`config.mk`:
```
export PLATFORM = asap7
export DESIGN_NAME = uart_tx_arbiter
export DESIGN_NICKNAME = d
export VERILOG_FILES = /design/src/rtl/uart_tx_arbiter.sv
export SDC_FILE = /design/constraint.sdc
export NUM_CORES = 1
export LEC_CHECK = 0
export BUFFER_PORTS_ARGS = -buffer_cell BUFx2_ASAP7_75t_R
export CORE_MARGIN = 3
export CORE_UTILIZATION = 48
export CORNER = WC
export DETAILED_ROUTE_END_ITERATION = 16
export PLACE_DENSITY = 0.76
export SYNTH_ARGS = -nofsm -noshare
export SYNTH_HDL_FRONTEND = slang
export SYNTH_SLANG_ARGS = --single-unit
```
`constraint.sdc`:
```
# times in ps, capacitances in fF
create_clock -name clk -period 350 [get_ports clk]
set_input_delay 70 -clock clk [delete_from_list [all_inputs] [get_ports clk]]
set_output_delay 70 -clock clk [all_outputs]
set_load 2 [all_outputs]
```
`src/rtl/uart_tx_arbiter.sv`:
```
// Round-robin packet arbiter sharing one uart_tx serializer among NUM_REQ byte streams.
// Latency: grant 1 cycle after valid seen in IDLE, uart_start 1 cycle after byte accept.
// Backpressure: req_ready is only offered to the owner in SEND; other requesters wait for IDLE.
module uart_tx_arbiter #(
    parameter int NUM_REQ       = 4,
    parameter int ID_W          = $clog2(NUM_REQ),
    parameter int MAX_PKT_BYTES = 64
) (
    input  logic                   clk,
    input  logic                   rst_n,
    input  logic [NUM_REQ-1:0]     req_valid,
    input  logic [8*NUM_REQ-1:0]   req_data,
    input  logic [NUM_REQ-1:0]     req_last,
    output logic [NUM_REQ-1:0]     req_ready,
    output logic [7:0]             uart_data,
    output logic                   uart_start,
    input  logic                   uart_busy,
    output logic [ID_W-1:0]        grant_id,
    output logic                   active,
    output logic                   forced_release
);

    typedef enum logic [1:0] {IDLE, SEND, WAIT_BUSY, WAIT_DONE} state_t;

    state_t            state;
    logic [7:0]        byte_cnt;
    logic              last_q;
    logic              pick_vld;
    logic [ID_W-1:0]   pick_id;
    logic [ID_W-1:0]   scan_idx;

    // Walk the scan from the far end so the candidate nearest grant_id+1 wins.
    always_comb begin
        pick_vld = 1'b0;
        pick_id  = grant_id;
        scan_idx = grant_id;
        for (int k = NUM_REQ; k >= 1; k--) begin
            scan_idx = ID_W'((int'(grant_id) + k) % NUM_REQ);
            if (req_valid[scan_idx]) begin
                pick_vld = 1'b1;
                pick_id  = scan_idx;
            end
        end
    end

    always_comb begin
        req_ready = '0;
        if (state == SEND) begin
            req_ready[grant_id] = 1'b1;
        end
    end

    always_ff @(posedge clk or negedge rst_n) begin
        if (!rst_n) begin
            state          <= IDLE;
            byte_cnt       <= 8'd0;
            last_q         <= 1'b0;
            uart_data      <= 8'h00;
            uart_start     <= 1'b0;
            grant_id       <= ID_W'(NUM_REQ - 1);
            active         <= 1'b0;
            forced_release <= 1'b0;
        end else begin
            uart_start     <= 1'b0;
            forced_release <= 1'b0;
            case (state)
                IDLE: begin
                    if (pick_vld) begin
                        grant_id <= pick_id;
                        byte_cnt <= 8'd0;
                        active   <= 1'b1;
                        state    <= SEND;
                    end
                end
                SEND: begin
                    if (req_valid[grant_id]) begin
                        uart_data  <= req_data[8*grant_id +: 8];
                        uart_start <= 1'b1;
                        last_q     <= req_last[grant_id];
                        byte_cnt   <= byte_cnt + 8'd1;
                        state      <= WAIT_BUSY;
                    end
                end
                WAIT_BUSY: begin
                    if (uart_busy) begin
                        state <= WAIT_DONE;
                    end
                end
                WAIT_DONE: begin
                    if (!uart_busy) begin
                        if (last_q) begin
                            active <= 1'b0;
                            state  <= IDLE;
                        end else if (byte_cnt == 8'(MAX_PKT_BYTES)) begin
                            // Rest of the packet re-arbitrates as a fresh grant.
                            forced_release <= 1'b1;
                            active         <= 1'b0;
                            state          <= IDLE;
                        end else begin
                            state <= SEND;
                        end
                    end
                end
                default: state <= IDLE;
            endcase
        end
    end

endmodule
```
* Word-level counts from Yosys, hierarchy flattened
Cells that the tools add are included.
** Operators by class
- $add $sub $neg :: 5
- Magnitude comparators :: 6
- Equality and inequality tests :: 9
- Shift-type cells :: 1
- Mux-type cells :: 44
- Reduce and logical (&&, ||, !) cells :: 10
** Operators by type and width (count)
- 32-bit by 6-bit indexed part select with 8-bit output :: 1
- 1-bit 2-to-1 mux :: 23
- 2-bit 2-to-1 mux :: 8
- 8-bit 2-to-1 mux :: 2
- 8-bit case mux with 2 select lines :: 1
- 2-bit by 3-bit less-than comparator with 1-bit output (second input constant) :: 5
- 1-bit binary-select mux with 2-bit select :: 6
- 8-bit by 1-bit adder with 8-bit output (second input constant) :: 1
- 8-bit by 7-bit equality test with 1-bit output (second input constant) :: 1
- 2-bit case mux with 4 select lines :: 1
- 4-bit AND reduction :: 2
- 2-bit != test (second input constant) :: 3
- 3-bit AND reduction :: 2
- 2-bit by 1-bit adder with 2-bit output (second input constant) :: 2
- 2-bit adder (second input constant) :: 2
- 2-bit equality test (second input constant) :: 2
- 4-bit 2-to-1 mux :: 1
- 2-bit nonzero test :: 2
- 4-bit nonzero test :: 1
- 3-bit != test (second input constant) :: 1
- 1-bit demux with 2-bit select :: 1
- 2-bit by 1-bit equality test with 1-bit output (second input constant) :: 1
- 2-bit by 1-bit >= comparator with 1-bit output (second input constant) :: 1
- 2-bit logical NOT :: 1
- 4 further kinds :: 4
** Word-level totals
- Register bits after elaboration :: 24
- Input port bits :: 43
- Output and inout port bits :: 17

* Logic depth before layout (Yosys ltp)
Gate-level depths: netlist (run 1).
- Depth in word-level cells :: 9
- Depth in mapped cells :: 8

* Least setup slack after synthesis (run 1)
OpenSTA, ideal clock, no wires.
- Path kind :: reg2reg
- From :: reg grant_id[0]
- To :: reg uart_data[1]
- Setup time :: 34.1 ps
- Arrival time :: 358.5 ps
- Slack :: -42.6 ps
- Cell stages (with the launch flop) :: 8
- Period minus slack after synthesis :: 392.6 ps
- Cells stage by stage :: DFFASRHQNx1 > INVx1 > OA211x2 > OR3x2 > INVx3 > BUFx12f > OA211x2 > AO21x2
** On the way
- Cells in the longest elaborated chain, start to end :: 3
- Elaborated cells between the ends (all ways) :: 4
- Those cells by class :: 1 x shift; 2 x mux; 1 x reduce/logical
** RTL lines
- start, declared :: RTL line 18 : output logic [ID_W-1:0] grant_id,
- start signal, assigned :: RTL line 60 : grant_id <= ID_W'(NUM_REQ - 1);
- start signal, assigned :: RTL line 69 : grant_id <= pick_id;
- parallel branches: the longest is 3 deep, another holds 32-bit by 6-bit indexed part select with 8-bit output
- end signal, assigned :: RTL line 77 : uart_data <= req_data[8*grant_id +: 8];
- end, declared :: RTL line 15 : output logic [7:0] uart_data,
Several ways; the timed one is not identified. The select of a mux whose other input is x is not followed.
A chain may end at the register's enable or synchronous reset.

* Worst setup path after layout (run 1)
- From :: reg grant_id[1]
- To :: reg byte_cnt[1]
** On the way
- Cells in the longest elaborated chain, start to end :: 9
- Elaborated cells between the ends (all ways) :: 21
- Those cells by class :: 4 x add/sub; 2 x eq/ne; 14 x mux; 1 x reduce/logical
** RTL lines
- 2-bit by 1-bit adder with 2-bit output :: RTL line 38 : scan_idx = ID_W'((int'(grant_id) + k) % NUM_REQ);
- 1-bit binary-select mux with 2-bit select :: RTL line 39 : if (req_valid[scan_idx]) begin
- 1-bit 2-to-1 mux (not written as such) :: RTL line 39
- 1-bit 2-to-1 mux (4 in series) :: RTL line 39
- 2-bit != test (no source line)
- 3-bit AND reduction (no source line) (*)
- end signal, assigned :: RTL line 80 : byte_cnt <= byte_cnt + 8'd1;
- end, declared :: RTL line 26 : logic [7:0] byte_cnt;
Every way passes the cells marked *; elsewhere a longest branch is shown, timed or not. The select of a mux whose other input is x is not followed.

==> results of run 1 <==
state kept, by name (all words and copies together), names as in the netlist:
name and cells:
byte_cnt 8, forced_release 1, last_q 1, state 2, grant_id 2, uart_data 8, uart_start 1, active 1
through the flow:
stage	instances	hold WS, ps
6_report	393	14.5
5_1_grt	393	12.7
4_1_cts	393	17.2
3_5_place_dp	371	93.7
3_3_place_gp	371	92.5
2_1_floorplan	239	27.2
timing repair:
item                       4_1_cts  5_1_grt
hold buffers                     1        0
setup buffers                   16        0
setup endpoints to repair       25       26
gates resized for setup         46        1
hold endpoints to repair        13        0
pin swaps                        5        6
cloned                           1        0
kinds of logic (layout without fill, tap and decap cells):
| family | after synthesis | in the layout | synth area share, % |
|---|---|---|---|
| flip-flops | 24 | 24 | 35.3 |
| XOR/XNOR | 1 | 1 | 0.623 |
| AO/OA/AOI/OAI | 69 | 69 | 27.1 |
| buffers and inverters | 47 | 149 | 10.9 |
| other | 1 | 24 | 0.170 |
| AND/OR/NAND/NOR | 74 | 74 | 25.9 |
cell usage in the layout (no fill, tap or decap), types with 2 or more instances in the layout:
master / synthesis / layout
AND4x1: 2 / 2
OA21x2: 7 / 7
NAND2x1: 5 / 3
INVx3: 1 / 2
INVx1: 31 / 29
DFFASRHQNx1: 24 / 24
OAI21x1: 3 / 3
AND5x1: 2 / 2
OR2x2: 13 / 13
NAND2x2: 0 / 2
BUFx2: 9 / 89
OR4x1: 7 / 7
BUFx12f: 1 / 3
BUFx6f: 1 / 14
TIEHIx1: 1 / 24
INVx2: 1 / 2
AND3x1: 9 / 9
AND2x2: 22 / 21
AOI21x1: 2 / 2
AO21x2: 6 / 6
NOR2x1: 4 / 4
AO21x1: 33 / 33
OA211x2: 14 / 14
OR3x1: 9 / 9
BUFx3: 3 / 6
where the power goes:
part	total, mW	leakage [nW]	internal (mW)	switching, mW
registers	0.105	52.8	0.0922	0.0126
clock network	0.0280	3.89	0.00800	0.0200
logic	0.385	380	0.221	0.164
layout make-up:
type,count,area (µm²),area share [%]
Timing Repair Buffer,111,9.86,26.3
Inverter,33,1.62,4.32
Clock inverter,1,0.0729,0.194
Tie cell,24,1.05,2.80
Multi-Input combinational cell,144,14.0,37.3
Sequential cell,24,9.10,24.3
Timing Repair inverter,1,0.0729,0.194
Tap cell,52,1.52,4.04
Clock buffer,3,0.219,0.583
worst paths after layout:
check                                                end               startpoint
worst max-delay path             byte_cnt[1]$_DFFE_PN0P_  grant_id[1]$_DFFE_PN1P_
worst min-delay path            uart_data[2]$_DFFE_PN0P_                    rst_n
worst max register to register   byte_cnt[1]$_DFFE_PN0P_  grant_id[1]$_DFFE_PN1P_
worst min register to register  forced_release$_DFF_PN0_       last_q$_DFFE_PN0P_
max in group asynchronous        byte_cnt[1]$_DFFE_PN0P_                    rst_n
min in group clk                    state[0]$_DFFE_PN0P_                uart_busy
synth_stat cells, drive strengths merged (2+ instances only):
cell type and number:
INV 33, AOI21 2, AO221 2, OA211 14, NOR2 4, AND5 2
NAND2 5, AND4 2, DFFASRHQN 24, BUF 14, OR2 13, AND3 9
AO21 39, OR4 7, AND2 22, OR3 10, OAI21 3, OA21 7
layer usage:
layer  wire length [µm]  global-route usage (%)  vias to the layer above
M7                    0                       0                        -
M6                    0                       0                        0
M5                   76                    3.27                        0
M4                  129                    3.33                       58
M3                  346                    10.1                      183
M2                  188                    7.48                     1241
M1                    -                       -                      958
critical path, cell delays in order (launching register included):
cell and delay (ps):
DFFASRHQNx1 106, BUFx6f 34, BUFx6f 27, NAND2x2 13
OA211x2 56, OR3x2 76, INVx4 26, AND3x1 39
AO21x2 25
==> summary.txt, run 1 <==
Flow run
  • MaxCap Viol Count: 0

Status
  • Status: finished, violations left
  • Failing checks: setup timing

Clock tree
  • Cts bufs inserted: 3
  • H-tree levels: 1
  • Clock sinks: 24
  • Root Driver: BUFx2
  • Clk slew on worst S/H paths: 69 ps
  • Skew-Pair Late Insertion Delay: ~75 ps
  • Bufs on Longest Clock Path: 2
  • CTS tree: done

Global routing
  • Total grt overflow: 0
  • Largest net degree at the start of global routing: 17
  • Total global-route track usage: a little under 5%
  • First-pass GRT wire length: around 1100 µm
  • Vias in the first global route: between 2000 and 2500

Routing
  • Final ANT Viol Nets: 0
  • Final WL: approximately 740 µm
  • Via count: approximately 2400
  • DR iter-0 viols: a little under 80
  • Drt pass-1 iters: 4
  • Wire per inst: about 1.9 µm
  • Vias per cell: 6.21
  • Remaining routing DRC violations: 0

Logic synthesis
  • Post-synth cell types: 29
  • Synth Warn #: 1
  • Share of the synthesized area in the top cell type: 35.3%
  • Post-synthesis sequential area ratio: 35.3%
  • Synthesized instance count: between 200 and 250
  • Cell taking the most area after synthesis: DFFASRHQNx1
  • Post-synthesis register bit count: 24
  • Top_reg_cell synth: DFFASRHQNx1
  • Post-synthesis async set-or-reset flop share: between 90% and 100%
  • Top cells by area, synth: DFFASRHQNx1, AO21x1, AND2x2
  • Syn Area/Cell: around 0.12 µm²
  • Post-Syn Area: around 26 µm²

Critical path
  • CP Launch Type: flip-flop
  • FF-to-FF setup slack: -80 ps
  • CP Data Required Time: between 300 and 400 ps
  • Critical-path maximum fanout: 7
  • Crit path kind: flip-flop to flip-flop
  • CP endpoint kind: flip-flop
  • Worst EP arrival: ~480 ps
  • FF-to-FF path depth: 8

Pwr
  • VDD IR max: roughly 3.6 mV
  • Power Density: between 10000 and 15000 nW/µm²
  • Pwr Total: roughly 0.52 mW
  • Static leakage: 436 nW

Placed design
  • Worst slack at placement: -50.3 ps
  • Routability cong.: 0.547
  • PortBufs: 59
  • HPWL Detailed: about 590 µm
  • DP Area: roughly 34 µm²

Layout
  • Synth-to-Final Area Change: 45.6%
  • Antenna diode count: 0
  • Fin area: roughly 37 µm²
  • Share of layout cells above drive strength 1: roughly 55%
  • Fill cells: 278
  • Layout Nets: between 300 and 400
  • Final Core Density: between 70% and 80%

Timing
  • Worst slew pin tran: around 120 ps
  • Fmax achieved: between 2000 and 2500 MHz
  • RSZ-0062 raised after global routing: true
  • Post-route setup slack: -79.7 ps
  • Final slew viol count: 0
  • Setup TNS: -1716 ps
  • Final setup fails: 26
  • Endpoints failing hold: 0
  • Period minus WS final: about 430 ps
  • Period utilization: 123%
  • Rel. slew slack: 63.4%
  • Clock Skew: about 9.4 ps

Die
  • I/O Pins: 60
  • Die ar.: between 150 and 200 µm²
  • Initial core utilization: between 50% and 60%
  • Chip height: between 10 and 15 µm
  • # rows: 26
  • Die width: approximately 13 µm
  • Core area: 51.2 µm²

Worst hold path
  • Worst hold path class: primary input to asynchronous set/reset pin
(Power assumes the default switching activity.)
==> run 2, diff against run 1 <==
CORE_ASPECT_RATIO = 2   (was unset)
SETUP_SLACK_MARGIN = 30.0   (was unset)
==> run 2 against run 1 <==
  * The run still ends with setup timing unresolved
  * Register-to-register slack barely moved
  * Critical endpoint is now uart_data[6]$_DFFE_PN0P_
  * Critical path depth decreased by 1
  * Via count is 3.4% higher
  * Largest cell class unchanged
  * Cell count is 8.9% higher
  * Routed wire length is 8.4% higher
  * Combinational power rose by 5.2%
  * Sequential power barely moved
  * Sequential cell count unchanged
  * Highest routed layer unchanged
  * Clock skew shrank 1.7 ps
  * Design area grew 4.5%
==> summary.txt, run 2 (synthesis gave the netlist of run 1 again) <==
Placed design
  • PortBufs: 59
  • Routability cong.: 0.503
  • Worst slack at placement: -57.4 ps
  • DP Area: ~35 µm²
  • HPWL Detailed: 600 µm

Layout
  • Storage element area: 9.10 µm²
  • Antenna diode count: 0
  • Fin area: 39.2 µm²
  • Largest registers: byte_cnt x8, uart_data x8
  • Commonest non-fill, non-tap cell in the layout: BUFx2
  • Fill cells: about 280
  • Multi-input gate area: approximately 14 µm²
  • Share of layout cells above drive strength 1: 57.1%
  • Layout Nets: between 300 and 400
  • Most frequent cells in the layout: BUFx2, AO21x1, INVx1, DFFASRHQNx1, TIEHIx1
  • Synth-to-Final Area Change: 52.2%

Timing
  • Final setup fails: 26
  • Post-route setup slack: -78.6 ps
  • Worst slew pin tran: approximately 170 ps
  • Rel. slew slack: between 40% and 50%
  • WHS: ~7.1 ps
  • Period utilization: 122%
  • Fmax achieved: around 2300 MHz
  • Setup TNS: -1706 ps
  • Final slew viol count: 0
  • Clock Skew: 7.73 ps
  • Period minus WS final: roughly 430 ps
  • Endpoints failing hold: 0
  • RSZ-0062 raised after global routing: true

Routing
  • Wire per inst: roughly 1.9 µm
  • Via count: between 2000 and 3000
  • Drt pass-1 iters: 4
  • Vias per cell: about 6
  • Routed wl M3: 410 µm
  • Final ANT Viol Nets: 0
  • Final WL: ~800 µm
  • WL M2: 190 µm
  • DR iter-0 viols: 71
  • Remaining routing DRC violations: 0
  • DR WL M4: 113 µm

Global routing
  • Largest net degree at the start of global routing: 25
  • Vias in the first global route: 2319
  • First-pass GRT wire length: 1180 µm
  • Total global-route track usage: 5.10%
  • Total grt overflow: 0

Clock tree
  • Root Driver: BUFx2
  • Clock sinks: 24
  • CTS tree: done
  • H-tree levels: 1
  • Cts bufs inserted: 3
  • Hold_buf cts: 0
  • Skew-Pair Late Insertion Delay: between 70 and 80 ps
  • Bufs on Longest Clock Path: 2
  • Clk slew on worst S/H paths: ~63 ps

Critical path
  • Crit path kind: flip-flop to flip-flop
  • FF-to-FF setup slack: -79 ps
  • Critical-path maximum fanout: 14
  • Critical R2R Capture: uart_data[6]$_DFFE_PN0P_
  • CP endpoint kind: flip-flop
  • Worst EP arrival: around 480 ps
  • CP Launch Type: flip-flop
  • Worst flop-to-flop path startpoint: grant_id[1]$_DFFE_PN1P_
  • CP Data Required Time: roughly 400 ps
  • FF-to-FF path depth: 7

Status
  • Status: finished, violations left
  • Failing checks: setup timing

Flow run
  • MaxCap Viol Count: 0

Pwr
  • Power Density: ~14000 nW/µm²
  • VDD IR max: roughly 5.7 mV
  • Static leakage: 457 nW

Die
  • Die ar.: around 180 µm²
  • Initial core utilization: 50.3%
  • I/O Pins: 60
  • Die width: ~11 µm
  • Core area: 51.2 µm²
  • # rows: 37
  • Chip height: 16.4 µm

Worst hold path
  • Worst hold path class: primary input to asynchronous set/reset pin
==> run 2: cell type report <==
type	count	share of cell area, %
clock buffer	4	1.00
inverter	33	4.17
multi-input combinational	144	35.7
sequential	24	23.2
tap	74	5.50
tie	24	2.68
timing repair buffer	125	27.7
==> run 2: timing repair <==
action / CTS / global route
setup endpoints to repair: 27 / 33
setup buffers: 14 / 10
pin swaps: 4 / 10
resized for setup: 42 / 12
gates cloned: 2 / 0
endpoints found under the hold margin: 0 / 0
==> run 2: power breakdown <==
group | switching [mW] | internal, mW | leakage [nW] | total [mW]
sequential | 0.0131 | 0.0922 | 52.8 | 0.105
combinational | 0.171 | 0.234 | 398 | 0.405
clock | 0.0200 | 0.0145 | 6.13 | 0.0345
==> run 2: worst max path at each step <==
| stage | from | end | slack [ps] |
|---|---|---|---|
| after floorplan | grant_id[1]$_DFFE_PN1P_ | uart_data[1]$_DFFE_PN0P_ | -41 |
| final | grant_id[1]$_DFFE_PN1P_ | uart_data[6]$_DFFE_PN0P_ | -79 |
| after CTS | grant_id[1]$_DFFE_PN1P_ | req_ready[3] | -76 |
| after global routing | grant_id[1]$_DFFE_PN1P_ | req_ready[3] | -88 |
| after global placement | grant_id[0]$_DFFE_PN1P_ | byte_cnt[7]$_DFFE_PN0P_ | -55 |
| after detailed placement | grant_id[1]$_DFFE_PN1P_ | uart_data[3]$_DFFE_PN0P_ | -57 |
==> run 2: worst max-delay path: stages, from the launching register on <==
cell and delay [ps]:
DFFASRHQNx1 106, BUFx6f 39, BUFx2 35, OA211x2 52, OR3x2 70, INVx4 31, OA211x2 45, AO21x1 25
==> run 2: per-layer routing <==
metal,track usage [%],up-vias,share of wire [%]
M7,0,-,0
M6,0,0,0
M5,3.65,0,11
M4,3.03,44,14
M3,10.9,160,51
M2,7.35,1336,24
M1,-,984,-
==> run 2: metrics by stage <==
step / instances / util, % / power, mW
6_report: 428 / 76.5 / 0.545
5_1_grt: 428 / 76.5 / 0.565
4_1_cts: 418 / 74.5 / 0.520
3_5_place_dp: 398 / 68.8 / 0.425
3_3_place_gp: 398 / 68.8 / 0.422
2_1_floorplan: 239 / - / 0.357
==> run 3, diff against run 2 <==
CORE_UTILIZATION = 53   (was 48)
PLACE_DENSITY = 0.8   (was 0.76)
clock period = 413 ps   (was 350 ps; I/O delays follow)
==> run 3 against run 2 <==
  * The run still ends with setup timing unresolved
  * Via count is 6.8% lower
  * Cell count shrank 7.0%
  * Register-to-register slack better by 63 ps
  * Count of clock-buffer cells in the layout did not move
  * Routed wire length is 8.6% lower
  * Non-clock buffer count fell by 27
  * Sequential cell count unchanged
==> summary.txt, run 3 (synthesis gave the netlist of run 1 again) <==
Timing
  • Period utilization: 104%
  • Clock Skew: ~9.2 ps
  • WHS: around 23 ps
  • Setup TNS: -162 ps
  • RSZ-0062 raised after global routing: true
  • Final setup fails: 20
  • Final slew viol count: 0
  • Rel. slew slack: between 40% and 50%
  • Post-route setup slack: -15.1 ps
  • Fmax achieved: around 2300 MHz
  • Endpoints failing hold: 0
  • Worst slew pin tran: between 150 and 200 ps
  • Period minus WS final: approximately 430 ps

Layout
  • Commonest non-fill, non-tap cell in the layout: BUFx2
  • Largest registers: byte_cnt x8, uart_data x8
  • Non-Filler Instances: between 300 and 400
  • Fin area: roughly 37 µm²
  • Synth-to-Final Area Change: 43.5%
  • Storage element area: around 9.1 µm²
  • Fill cells: 229
  • Antenna diode count: 0
  • Layout Nets: 372
  • Most frequent cells in the layout: BUFx2, AO21x1, INVx1, DFFASRHQNx1, TIEHIx1
  • Multi-input gate area: 14.0 µm²
  • Share of layout cells above drive strength 1: ~53%

Placed design
  • Dpl cells: 371
  • PortBufs: 59
  • Routability cong.: ~0.54
  • DP Area: 33.5 µm²
  • HPWL Detailed: 584 µm

Critical path
  • Crit path kind: flip-flop to flip-flop
  • Worst path slowest cell: DFFASRHQNx1
  • CP Launch Type: flip-flop
  • Worst EP arrival: 474 ps
  • CP endpoint kind: flip-flop
  • Critical-path maximum fanout: 7
  • CP Cell Sequence: BUFx6f -> BUFx12f -> NAND2x2 -> OA211x2 -> OR3x2 -> INVx3 -> AND3x1 -> AO21x2
  • CP Data Required Time: 459 ps
  • CP max stage delay: 100 ps

Die
  • Die ar.: roughly 170 µm²
  • Chip height: roughly 16 µm
  • Initial core utilization: a little under three fifths
  • I/O Pins: 60
  • Die width: approximately 11 µm
  • Core area: about 46 µm²
  • # rows: 35

Routing
  • Drt pass-1 iters: 4
  • Final ANT Viol Nets: 0
  • Wire per inst: 1.84 µm
  • Remaining routing DRC violations: 0
  • DR iter-0 viols: between 40 and 50
  • Via count: 2352
  • Vias per cell: a little under 6
  • Final WL: between 700 and 800 µm

Clock tree
  • Clock sinks: 24
  • Cts bufs inserted: 3
  • Clk slew on worst S/H paths: about 63 ps
  • Hold_buf cts: 0
  • Root Driver: BUFx2
  • H-tree levels: 1
  • CTS tree: done
  • Bufs on Longest Clock Path: 2
  • Skew-Pair Late Insertion Delay: between 70 and 80 ps

Global routing
  • Largest net degree at the start of global routing: 25
  • Vias in the first global route: ~2400
  • Total grt overflow: 0
  • Total global-route track usage: under 10%
  • First-pass GRT wire length: 1110 µm

Pwr
  • Static leakage: between 400 and 500 nW
  • VDD IR max: roughly 4.5 mV
  • Power Density: 11700 nW/µm²

Worst hold path
  • Worst hold path class: primary input to asynchronous set/reset pin

Flow run
  • MaxCap Viol Count: 0

Status
  • Failing checks: setup timing
  • Status: finished, violations left
## run 3: critical path: cells and delay by family, from the launching register on
kind	cells	cell delay [ps]
compound gates	2	80
simple gates	3	127
buf+inv	3	92
flops	1	100
## run 3: path summary, 6_finish.rpt
check,endpoint,cells after the start,slack (ps),start
worst max-delay path,byte_cnt[1]$_DFFE_PN0P_,8,-15,grant_id[1]$_DFFE_PN1P_
worst min-delay path,active$_DFFE_PN0P_,1,23,rst_n
worst max register to register,byte_cnt[1]$_DFFE_PN0P_,8,-15,grant_id[1]$_DFFE_PN1P_
worst min register to register,active$_DFFE_PN0P_,2,99,active$_DFFE_PN0P_
max in group asynchronous,grant_id[0]$_DFFE_PN1P_,1,308,rst_n
min in group clk,state[0]$_DFFE_PN0P_,2,40,uart_busy
## run 3: routing by layer
metal	vias up	track usage, %	wire length [µm]
M1	932	-	-
M2	1236	6.62	174
M3	139	10.7	365
M4	45	4.12	128
M5	0	2.98	65
M6	0	0	0
M7	-	0	0
## run 3: cell type report
| cell class | count | share of cell area (%) |
|---|---|---|
| sequential | 24 | 24.6 |
| tie | 24 | 2.84 |
| timing repair inverter | 1 | 0.197 |
| multi-input combinational | 144 | 37.9 |
| timing repair buffer | 98 | 23.5 |
| clock buffer | 4 | 1.07 |
| tap | 70 | 5.52 |
| inverter | 33 | 4.38 |
## run 3: repair_timing
action                     in CTS  in global routing
gates resized for setup        33                  1
setup buffers                  19                  3
pin swaps                       7                  3
gates cloned                    1                  0
setup endpoints to repair      24                 26
## run 3: metrics by stage
step	setup slack (ps)	power [mW]	util [%]
6_report	-15.1	0.431	80.5
5_1_grt	-27.0	0.447	80.5
4_1_cts	-11.9	0.425	79.9
3_5_place_dp	13.6	0.344	73.0
3_3_place_gp	16.6	0.342	73.0
2_1_floorplan	22.1	0.296	-
## run 3: power breakdown
| group | leakage, nW | switching, mW | internal (mW) | total, mW |
|---|---|---|---|---|
| Clock | 6.13 | 0.0156 | 0.0122 | 0.0279 |
| Combinational | 359 | 0.135 | 0.177 | 0.312 |
| Sequential | 52.8 | 0.0126 | 0.0781 | 0.0908 |
| Total | 418 | 0.164 | 0.267 | 0.431 |
